## src/rtl/fft_pkg.sv

```systemverilog
// fft_pkg: shared state encodings and address helper for the FFT output-side control.
package fft_pkg;
    localparam logic [3:0] ST_IDLE  = 4'b0001;
    localparam logic [3:0] ST_RUN   = 4'b0010;
    localparam logic [3:0] ST_DRAIN = 4'b0100;
    localparam logic [3:0] ST_DONE  = 4'b1000;

    // Mirrors the low n bits of v; bits at and above n come out zero.
    function automatic logic [15:0] bit_rev(input logic [15:0] v, input logic [4:0] n);
        logic [15:0] r;
        r = '0;
        for (int i = 0; i < 16; i++)
            if (i < int'(n)) r[i] = v[int'(n) - 1 - i];
        return r;
    endfunction
endpackage

```

## src/rtl/fft_out_ctrl_if.sv

```systemverilog
// fft_out_ctrl_if: result-buffer read port plus AXI-stream output of the FFT output controller.
interface fft_out_ctrl_if #(
    parameter int DATA_WIDTH = 18,
    parameter int ADDR_WIDTH = 10
);
    logic                    rd_en;
    logic [ADDR_WIDTH-1:0]   rd_addr;
    logic [2*DATA_WIDTH-1:0] rd_data;
    logic [2*DATA_WIDTH-1:0] m_axi_data;
    logic                    m_axi_valid;
    logic                    m_axi_last;
    logic                    m_axi_ready;

    modport master (output rd_en, rd_addr, m_axi_data, m_axi_valid, m_axi_last,
                    input  rd_data, m_axi_ready);
    modport slave  (input  rd_en, rd_addr, m_axi_data, m_axi_valid, m_axi_last,
                    output rd_data, m_axi_ready);
endinterface

```

## src/rtl/fft_skid_fifo.sv

```systemverilog
// fft_skid_fifo: 2-entry fall-through FIFO; a push into an empty FIFO is visible at the head at once.
module fft_skid_fifo #(
    parameter int W = 37
) (
    input  logic         clk,
    input  logic         rst_n,
    input  logic         push,
    input  logic [W-1:0] din,
    input  logic         pop,
    output logic [W-1:0] dout,
    output logic         valid,
    output logic [1:0]   count
);
    logic [W-1:0] mem [2];
    logic         wp, rp, take, store, deq;

    assign valid = count != 2'd0 || push;
    assign dout  = count != 2'd0 ? mem[rp] : push ? din : '0;
    assign take  = pop && valid;
    // A word popped in the same cycle it arrives at an empty FIFO bypasses storage.
    assign store = push && !(count == 2'd0 && take);
    assign deq   = take && count != 2'd0;

    always_ff @(posedge clk)
        if (store) mem[wp] <= din;

    always_ff @(posedge clk or negedge rst_n)
        if (!rst_n) begin
            wp    <= 1'b0;
            rp    <= 1'b0;
            count <= 2'd0;
        end else begin
            if (store) wp <= ~wp;
            if (deq) rp <= ~rp;
            count <= count + 2'(store) - 2'(deq);
        end
endmodule

```

## src/rtl/fft_out_ctrl.sv

```systemverilog
// fft_out_ctrl: reads the FFT result buffer (optionally bit-reversed) and streams it out on AXI-stream.
module fft_out_ctrl
    import fft_pkg::*;
#(
    parameter int    LEN_WIDTH   = 16,
    parameter int    DATA_WIDTH  = 18,
    parameter int    ADDR_WIDTH  = 10,
    parameter string BIT_REVERSE = "ON"
) (
    input  logic                 clk,
    input  logic                 rst_n,
    input  logic [LEN_WIDTH-1:0] dft_length,
    input  logic [3:0]           fft_lev_limit,
    input  logic                 fft_cdone,
    output logic                 fft_odone,
    output logic                 busy,
    fft_out_ctrl_if.master       bus
);
    logic [3:0]              state, state_nx;
    logic [ADDR_WIDTH-1:0]   rcnt, cnt_max;
    logic [4:0]              nbits, lev_p1;
    logic [1:0]              count, credit;
    logic [2*DATA_WIDTH:0]   head;
    logic                    rd_en_d, last_d, is_last, last_hs;

    assign lev_p1   = {1'b0, fft_lev_limit} + 5'd1;
    assign is_last  = rcnt == cnt_max;
    // Reserve a FIFO slot for every word already stored or still coming back from the buffer.
    assign credit   = 2'd2 - count - {1'b0, rd_en_d};
    assign bus.rd_en = state == ST_RUN && credit != 2'd0;
    assign bus.rd_addr = BIT_REVERSE == "ON" ? ADDR_WIDTH'(bit_rev(16'(rcnt), nbits)) : rcnt;
    assign last_hs  = bus.m_axi_valid && bus.m_axi_ready && bus.m_axi_last;
    assign fft_odone = state == ST_DONE;
    assign busy     = state != ST_IDLE;
    assign bus.m_axi_last = head[2*DATA_WIDTH];
    assign bus.m_axi_data = head[2*DATA_WIDTH-1:0];

    always_comb
        state_nx = state == ST_IDLE  ? (fft_cdone ? ST_RUN : ST_IDLE) :
                   state == ST_RUN   ? (bus.rd_en && is_last ? ST_DRAIN : ST_RUN) :
                   state == ST_DRAIN ? (last_hs ? ST_DONE : ST_DRAIN) : ST_IDLE;

    always_ff @(posedge clk or negedge rst_n)
        if (!rst_n) begin
            state   <= ST_IDLE;
            rcnt    <= '0;
            cnt_max <= '0;
            nbits   <= '0;
            rd_en_d <= 1'b0;
            last_d  <= 1'b0;
        end else begin
            state   <= state_nx;
            rd_en_d <= bus.rd_en;
            last_d  <= bus.rd_en && is_last;
            if (bus.rd_en) rcnt <= rcnt + ADDR_WIDTH'(1);
            if (state == ST_IDLE && fft_cdone) begin
                rcnt    <= '0;
                cnt_max <= ADDR_WIDTH'(dft_length);
                nbits   <= lev_p1 > 5'(ADDR_WIDTH) ? 5'(ADDR_WIDTH) : lev_p1;
            end
        end

    fft_skid_fifo #(.W(2*DATA_WIDTH+1)) u_fifo (
        .clk   (clk),
        .rst_n (rst_n),
        .push  (rd_en_d),
        .din   ({last_d, bus.rd_data}),
        .pop   (bus.m_axi_ready),
        .dout  (head),
        .valid (bus.m_axi_valid),
        .count (count)
    );
endmodule

```

## src/flat_wrapper.sv

```systemverilog
// flat-port wrapper written by rule: the top's interface ports become plain ports
module fft_out_ctrl_flat import fft_pkg::*;
#(
    parameter int    LEN_WIDTH   = 16,
    parameter int    DATA_WIDTH  = 18,
    parameter int    ADDR_WIDTH  = 10,
    parameter string BIT_REVERSE = "  "
)
  (clk, rst_n, dft_length, fft_lev_limit, fft_cdone, fft_odone, busy, bus_rd_en, bus_rd_addr, bus_m_axi_data, bus_m_axi_valid, bus_m_axi_last, bus_rd_data, bus_m_axi_ready);
  fft_out_ctrl_if #(.DATA_WIDTH(DATA_WIDTH), .ADDR_WIDTH(ADDR_WIDTH)) bus_i ();
  input  logic clk;
  input  logic rst_n;
  input  logic [LEN_WIDTH-1:0] dft_length;
  input  logic [3:0] fft_lev_limit;
  input  logic fft_cdone;
  output logic fft_odone;
  output logic busy;
  output wire logic [$bits(bus_i.rd_en)-1:0] bus_rd_en;
  output wire logic [$bits(bus_i.rd_addr)-1:0] bus_rd_addr;
  output wire logic [$bits(bus_i.m_axi_data)-1:0] bus_m_axi_data;
  output wire logic [$bits(bus_i.m_axi_valid)-1:0] bus_m_axi_valid;
  output wire logic [$bits(bus_i.m_axi_last)-1:0] bus_m_axi_last;
  input wire logic [$bits(bus_i.rd_data)-1:0] bus_rd_data;
  input wire logic [$bits(bus_i.m_axi_ready)-1:0] bus_m_axi_ready;
  assign bus_rd_en = bus_i.rd_en;
  assign bus_rd_addr = bus_i.rd_addr;
  assign bus_m_axi_data = bus_i.m_axi_data;
  assign bus_m_axi_valid = bus_i.m_axi_valid;
  assign bus_m_axi_last = bus_i.m_axi_last;
  assign bus_i.rd_data = bus_rd_data;
  assign bus_i.m_axi_ready = bus_m_axi_ready;
  fft_out_ctrl #(.LEN_WIDTH(LEN_WIDTH), .DATA_WIDTH(DATA_WIDTH), .ADDR_WIDTH(ADDR_WIDTH), .BIT_REVERSE(BIT_REVERSE)) u_core (.clk(clk), .rst_n(rst_n), .dft_length(dft_length), .fft_lev_limit(fft_lev_limit), .fft_cdone(fft_cdone), .fft_odone(fft_odone), .busy(busy), .bus(bus_i));
endmodule
```

## config.mk

```make
export PLATFORM = asap7
export DESIGN_NAME = fft_out_ctrl_flat
export DESIGN_NICKNAME = d
export VERILOG_FILES = /design/src/rtl/fft_pkg.sv /design/src/rtl/fft_out_ctrl_if.sv /design/src/rtl/fft_skid_fifo.sv /design/src/rtl/fft_out_ctrl.sv /design/src/flat_wrapper.sv
export SDC_FILE = /design/constraint.sdc
export NUM_CORES = 1
export LEC_CHECK = 0
export ABC_AREA = 1
export BUFFER_PORTS_ARGS = -buffer_cell BUFx4_ASAP7_75t_R
export CORE_MARGIN = 1
export CORE_UTILIZATION = 61
export CORNER = TC
export DETAILED_ROUTE_END_ITERATION = 10
export GPL_ROUTABILITY_DRIVEN = 1
export PLACE_DENSITY = 0.87
export SYNTH_ARGS = -nofsm -noshare
export SYNTH_HDL_FRONTEND = slang
export SYNTH_SLANG_ARGS = --single-unit
```

## constraint.sdc

```tcl
# times in ps, capacitances in fF
create_clock -name clk -period 465 [get_ports clk]
set_clock_uncertainty 15 [all_clocks]
set_input_delay 93 -clock clk [delete_from_list [all_inputs] [get_ports clk]]
set_output_delay 93 -clock clk [all_outputs]
set_load 0.5 [all_outputs]
```

# Yosys cells after proc, flatten, opt, wreduce, memory -nomap -nowiden
# Memories as Yosys holds them, arrays and structs flattened.
# Cells that the tools add are included.
# totals
mem_count	1
ff_bits	30
ramBits	74
inputBits	60
output_inout_bits	51
# memory_table
memory	words	word_bits	read_ports	rd_clocked_by_memory_dff	write_ports	line_no	source
u_core.u_fifo.mem	2	37	1	0	1	fft_skid_fifo.sv:14	logic [W-1:0] mem [2];
# op_classes
muxes	12
add_sub_neg	5
n_reduce_logical	14
n_bitwise	2
eq_ne	6
# op_table
cell	count
37-bit two-way mux	2
10-bit two-way mux	2
4-bit two-way mux	4
10-bit by 1-bit adder with 10-bit output (second input constant)	1
10-bit == test	1
1-bit logical AND	8
2-bit nonzero test	3
4-bit by 1-bit == test with 1-bit output (second input constant)	1
4-bit by 2-bit == test with 1-bit output (second input constant)	1
4-bit by 3-bit == test with 1-bit output (second input constant)	1
4-bit == test (second input constant)	1
4-bit by 1-bit != test with 1-bit output (second input constant)	1
2-bit by 1-bit subtractor with 2-bit output	2
3-bit two-way mux	1
2-bit by 1-bit adder with 2-bit output	1
2-bit logical NOT	1
1-bit two-way mux	2
2-bit two-way mux	1
1-bit inverter	2
2-bit subtractor (first input constant)	1
1-bit logical NOT	1
1-bit logical OR	1

# Longest topological paths before layout
# logic_depth
depth_word	8
depth_mapped	8
mapped_depth_nobuf	8

# By module
# A second synthesis with hierarchy kept.
# hier_totals
cells_unflattened	683
area_unflattened_um2	85.672
# modules_own_cells
module	seq_area_each_um2	cells_per_inst	area_per_inst_um2	instances
fft_skid_fifo	23.095	515	62.184	1
fft_out_ctrl	9.856	168	23.488	1

# Least setup slack after synthesis
# Ideal clock, no wire load.
# synth_timing
kind	reg2out
startpoint	register u_core.u_fifo.count[1]
endpoint	output bus_m_axi_last
t_required_ps	357.0
stages_incl_launch_ff	6
arrival_ps	197.2
n_path_buf	1
setup_slack_ps	159.8
cell_sequence	DFFASRHQNx1 NAND2x1 BUFx2 INVx1 AOI211x1 AO21x1
# synth_between
elab_chain_cells	2
# synth_rtl
item	line_no	source
from (decl)	fft_skid_fifo.sv:12	output logic [1:0] count
from (signal assigned)	fft_skid_fifo.sv:35	count <= count + 2'(store) - 2'(deq);
2-bit nonzero test	fft_skid_fifo.sv:18	assign dout = count != 2'd0 ? mem[rp] : push ? din : '0;
37-bit two-way mux	fft_skid_fifo.sv:18	
to (decl)	flat_wrapper.sv:22	output wire logic [$bits(bus_i.m_axi_last)-1:0] bus_m_axi_last;
# No other way between the ends.

# Worst setup path after layout
# Same ends and word-level chain as after synthesis.

==> impl_metrics.tcl <==
set metrics [dict create \
    outcome "finished, final reports clean" \
    rrSetupSlack_ps 124 \
    dr.pass1.iters 4 \
    max_slew_margin 0.440 \
    via_per_inst 7.02 \
    nNetsFinal 739 \
    start_util 0.626 \
    critPathRequiredTime_ps 357 \
    fin_crit_ps 443 \
    syn_area_sq_um 77.9 \
    grt_pass1_vias 5203 \
    post-place-ws_ps 92.0 \
    grt_max_degree 41 \
    ys_warn_count 1 \
    hp-class "input pin to asynchronous set/reset pin" \
    cp-endpoint "bus_m_axi_last" \
    worst_slew_pin_slew_ps 179 \
    synth-simple-area-share 0.257 \
    path_max_fanout 35 \
    total_power_w 0.00145 \
    leakage_nw 73.0 \
    ant_nets 0 \
    die-area_sq_um 177 \
    avgRoutedWirePerCell_microns 1.84 \
    reg2reg_from "u_core.u_fifo.count[1]" \
    synthToLayoutAreaGrowth_pct 16.4 \
    cpMaxStageDelayCell "DFFASRHQNx1" \
    core_area_sq_um 124 \
    clkSlewWorstSetupHoldPaths_ps 31 \
    endpoint_kind "primary output" \
    max_stage_delay_ps 88 \
    worstSetupStartpoint "u_core.u_fifo.count[1]" \
    cts_setup_buffers 0 \
    dp_hpwl_microns 981 \
    synthCells 565 \
    cts.sinks 104 \
    rows 41 \
    ys_ff_latch 104 \
    synth.yosys.seq_area_share 0.423 \
    r2r_cells 6 \
    synth_area_leaders "DFFHQNx1 (28%), NAND2x1 (20%), DFFASRHQNx1 (15%)" \
    grt_overflow 0 \
    cts_buffers 9 \
    synth_xor_area_frac 0.0329 \
    ys_types 31 \
    cts_max_level 3 \
    ys.flop_type "DFFHQNx1" \
    hold_violations 0 \
    dp_cells 750 \
    antenna_cells 0 \
    yosysMostFrequentCell "NAND2x1" \
    place.gp.congestion 0.534 \
    drc 0 \
    ios 111 \
    chipWidth_microns 13.3 \
    dr.first_iter.drc_count 110 \
    cts_resized 0 \
    synth_common_cells "NAND2x1 (175), OA21x2 (78), DFFHQNx1 (74)" \
    hold_slack_ps 17.2 \
    rsz0062_at_grt "no" \
    worst-setup-path-type "flop to primary output" \
    rr_endpoint "u_core.u_fifo.mem[1][30]" \
    cpLargestDelayFamily "flip-flops" \
    cp.depth 6 \
    io_buffer_count 100 \
    critPathBufInv 3 \
    finalCritPeriodShare 0.953 \
    setup_viol 0 \
    cap_violations 0 \
    tns_ps 0 \
    vias 5374 \
    vdd_drop_max_uv 9640 \
    powerDensity_nw_per_um2 16000 \
    critPathArrivalTime_ps 335 \
    clk_latency_ps 66 \
    synthArstFlopShare 0.288 \
    fmax_mhz 2260 \
    cts_buffer_depth 2 \
    layout-drive-gt1-share 0.351 \
    die_h_microns 13.3 \
    syn_area_per_cell_sq_um 0.138 \
    layoutNonFillerInstCount 766 \
    wirelength_microns 1410 \
    path_cells "NAND2x2 -> BUFx6f -> INVx1 -> AOI211x1 -> AO21x1 -> BUFx4" \
    synthAdderAreaFrac 0 \
    grt_pass1_wl_microns 2370 \
    cts-root-buf "BUFx4" \
    yosys.area.top_type "DFFHQNx1" \
    synth-compound-area-share 0.208 \
    fillers 618 \
    synth_top_area_frac 0.277 \
    fin_ws_ps 21.9 \
    maxSlewViolCount 0 \
    grt_use_total 0.101 \
    hold_buffers 0 \
    synth_comb_area_leader "simple AND/OR/NAND/NOR gates" \
    cts_tree "done" \
    critPathLaunchType "flop" \
]
==> area by class of cell <==
type	instances	area (sq um)	share of cell area
inverters	32	1.46	0.0161
clock buffers	12	1.68	0.0185
multi-input cells	391	38.9	0.428
clock inverters	4	0.583	0.00643
repair buffers	111	11.5	0.126
well taps	82	2.39	0.0264
tie cells	30	1.31	0.0145
flip-flops and latches	104	33.0	0.363
==> state kept, by name, indices dropped and copies added (netlist names) <==
signal	count
u_core.bus.rd_addr	10
u_core.last_d	1
u_core.rd_en_d	1
u_core.cnt_max	10
u_core.u_fifo.count	2
u_core.state	4
u_core.u_fifo.mem	74
u_core.u_fifo.wp	1
u_core.u_fifo.rp	1
==> kinds of logic (layout without fill, tap and decap cells) <==
| group | after synthesis | in the layout |
|---|---|---|
| flops | 104 | 104 |
| buf+inv | 69 | 159 |
| other cells | 1 | 30 |
| simple gates | 223 | 223 |
| compound gates | 152 | 152 |
| xor+xnor | 16 | 16 |
==> per-layer routing <==
| metal | wire length [microns] | global-route usage | vias up |
|---|---|---|---|
| M2 | 501 | 0.223 | 2866 |
| M3 | 702 | 0.205 | 361 |
| M4 | 140 | 0.0277 | 76 |
| M6 | 0 | 0 | 0 |
| M7 | 0 | 0 | - |
| M5 | 64 | 0.0380 | 0 |
| M1 | - | - | 2071 |
==> layout by cell type (no fill, tap or decap), drive strengths merged, types with 2 or more instances in the layout <==
cell / synthesis / layout
NAND2: 177 / 177
BUF: 37 / 123
OA21: 78 / 78
DFFHQN: 74 / 74
AO32: 36 / 36
INV: 32 / 35
DFFASRHQN: 30 / 30
TIEHI: 1 / 30
NOR2: 21 / 21
AO21: 19 / 19
AND2: 11 / 11
XNOR2: 10 / 10
AOI21: 7 / 7
OAI21: 7 / 7
XOR2: 6 / 6
AND3: 6 / 6
AOI22: 4 / 4
NOR3: 3 / 3
OR3: 2 / 2
AND4: 2 / 2
==> power breakdown <==
group / switching, W / total, W / internal [W]
clock network: 0.0000916 / 0.000166 / 0.0000743
registers: 0.0000984 / 0.000541 / 0.000442
logic: 0.000306 / 0.000745 / 0.000439
==> through the flow <==
step,utilization,instance area (sq um)
floorplan,-,79.2
global placement,0.711,88.4
detailed placement,0.711,88.4
CTS,0.729,90.6
global route,0.729,90.7
finish,0.729,90.7
==> worst reg2reg max path, delay by kind of cell (launching register included) <==
family	cells	stage delay [ps]
flops	1	88
simple gates	3	110
buf+inv	1	58
compound gates	2	60
==> worst min path at each step <==
stage	slack [ps]	cells past startpoint	startpoint	to
CTS	17	1	rst_n	u_core.bus.rd_addr[3]
detailed placement	51	2	u_core.u_fifo.mem[0][36]	u_core.u_fifo.mem[0][36]
finish	17	1	rst_n	u_core.bus.rd_addr[3]
global placement	49	2	u_core.u_fifo.mem[0][36]	u_core.u_fifo.mem[0][36]
global route	16	1	rst_n	u_core.bus.rd_addr[3]
floorplan	48	2	u_core.u_fifo.mem[0][36]	u_core.u_fifo.mem[0][36]
No activity file was read; power rests on OpenSTA's default activity.
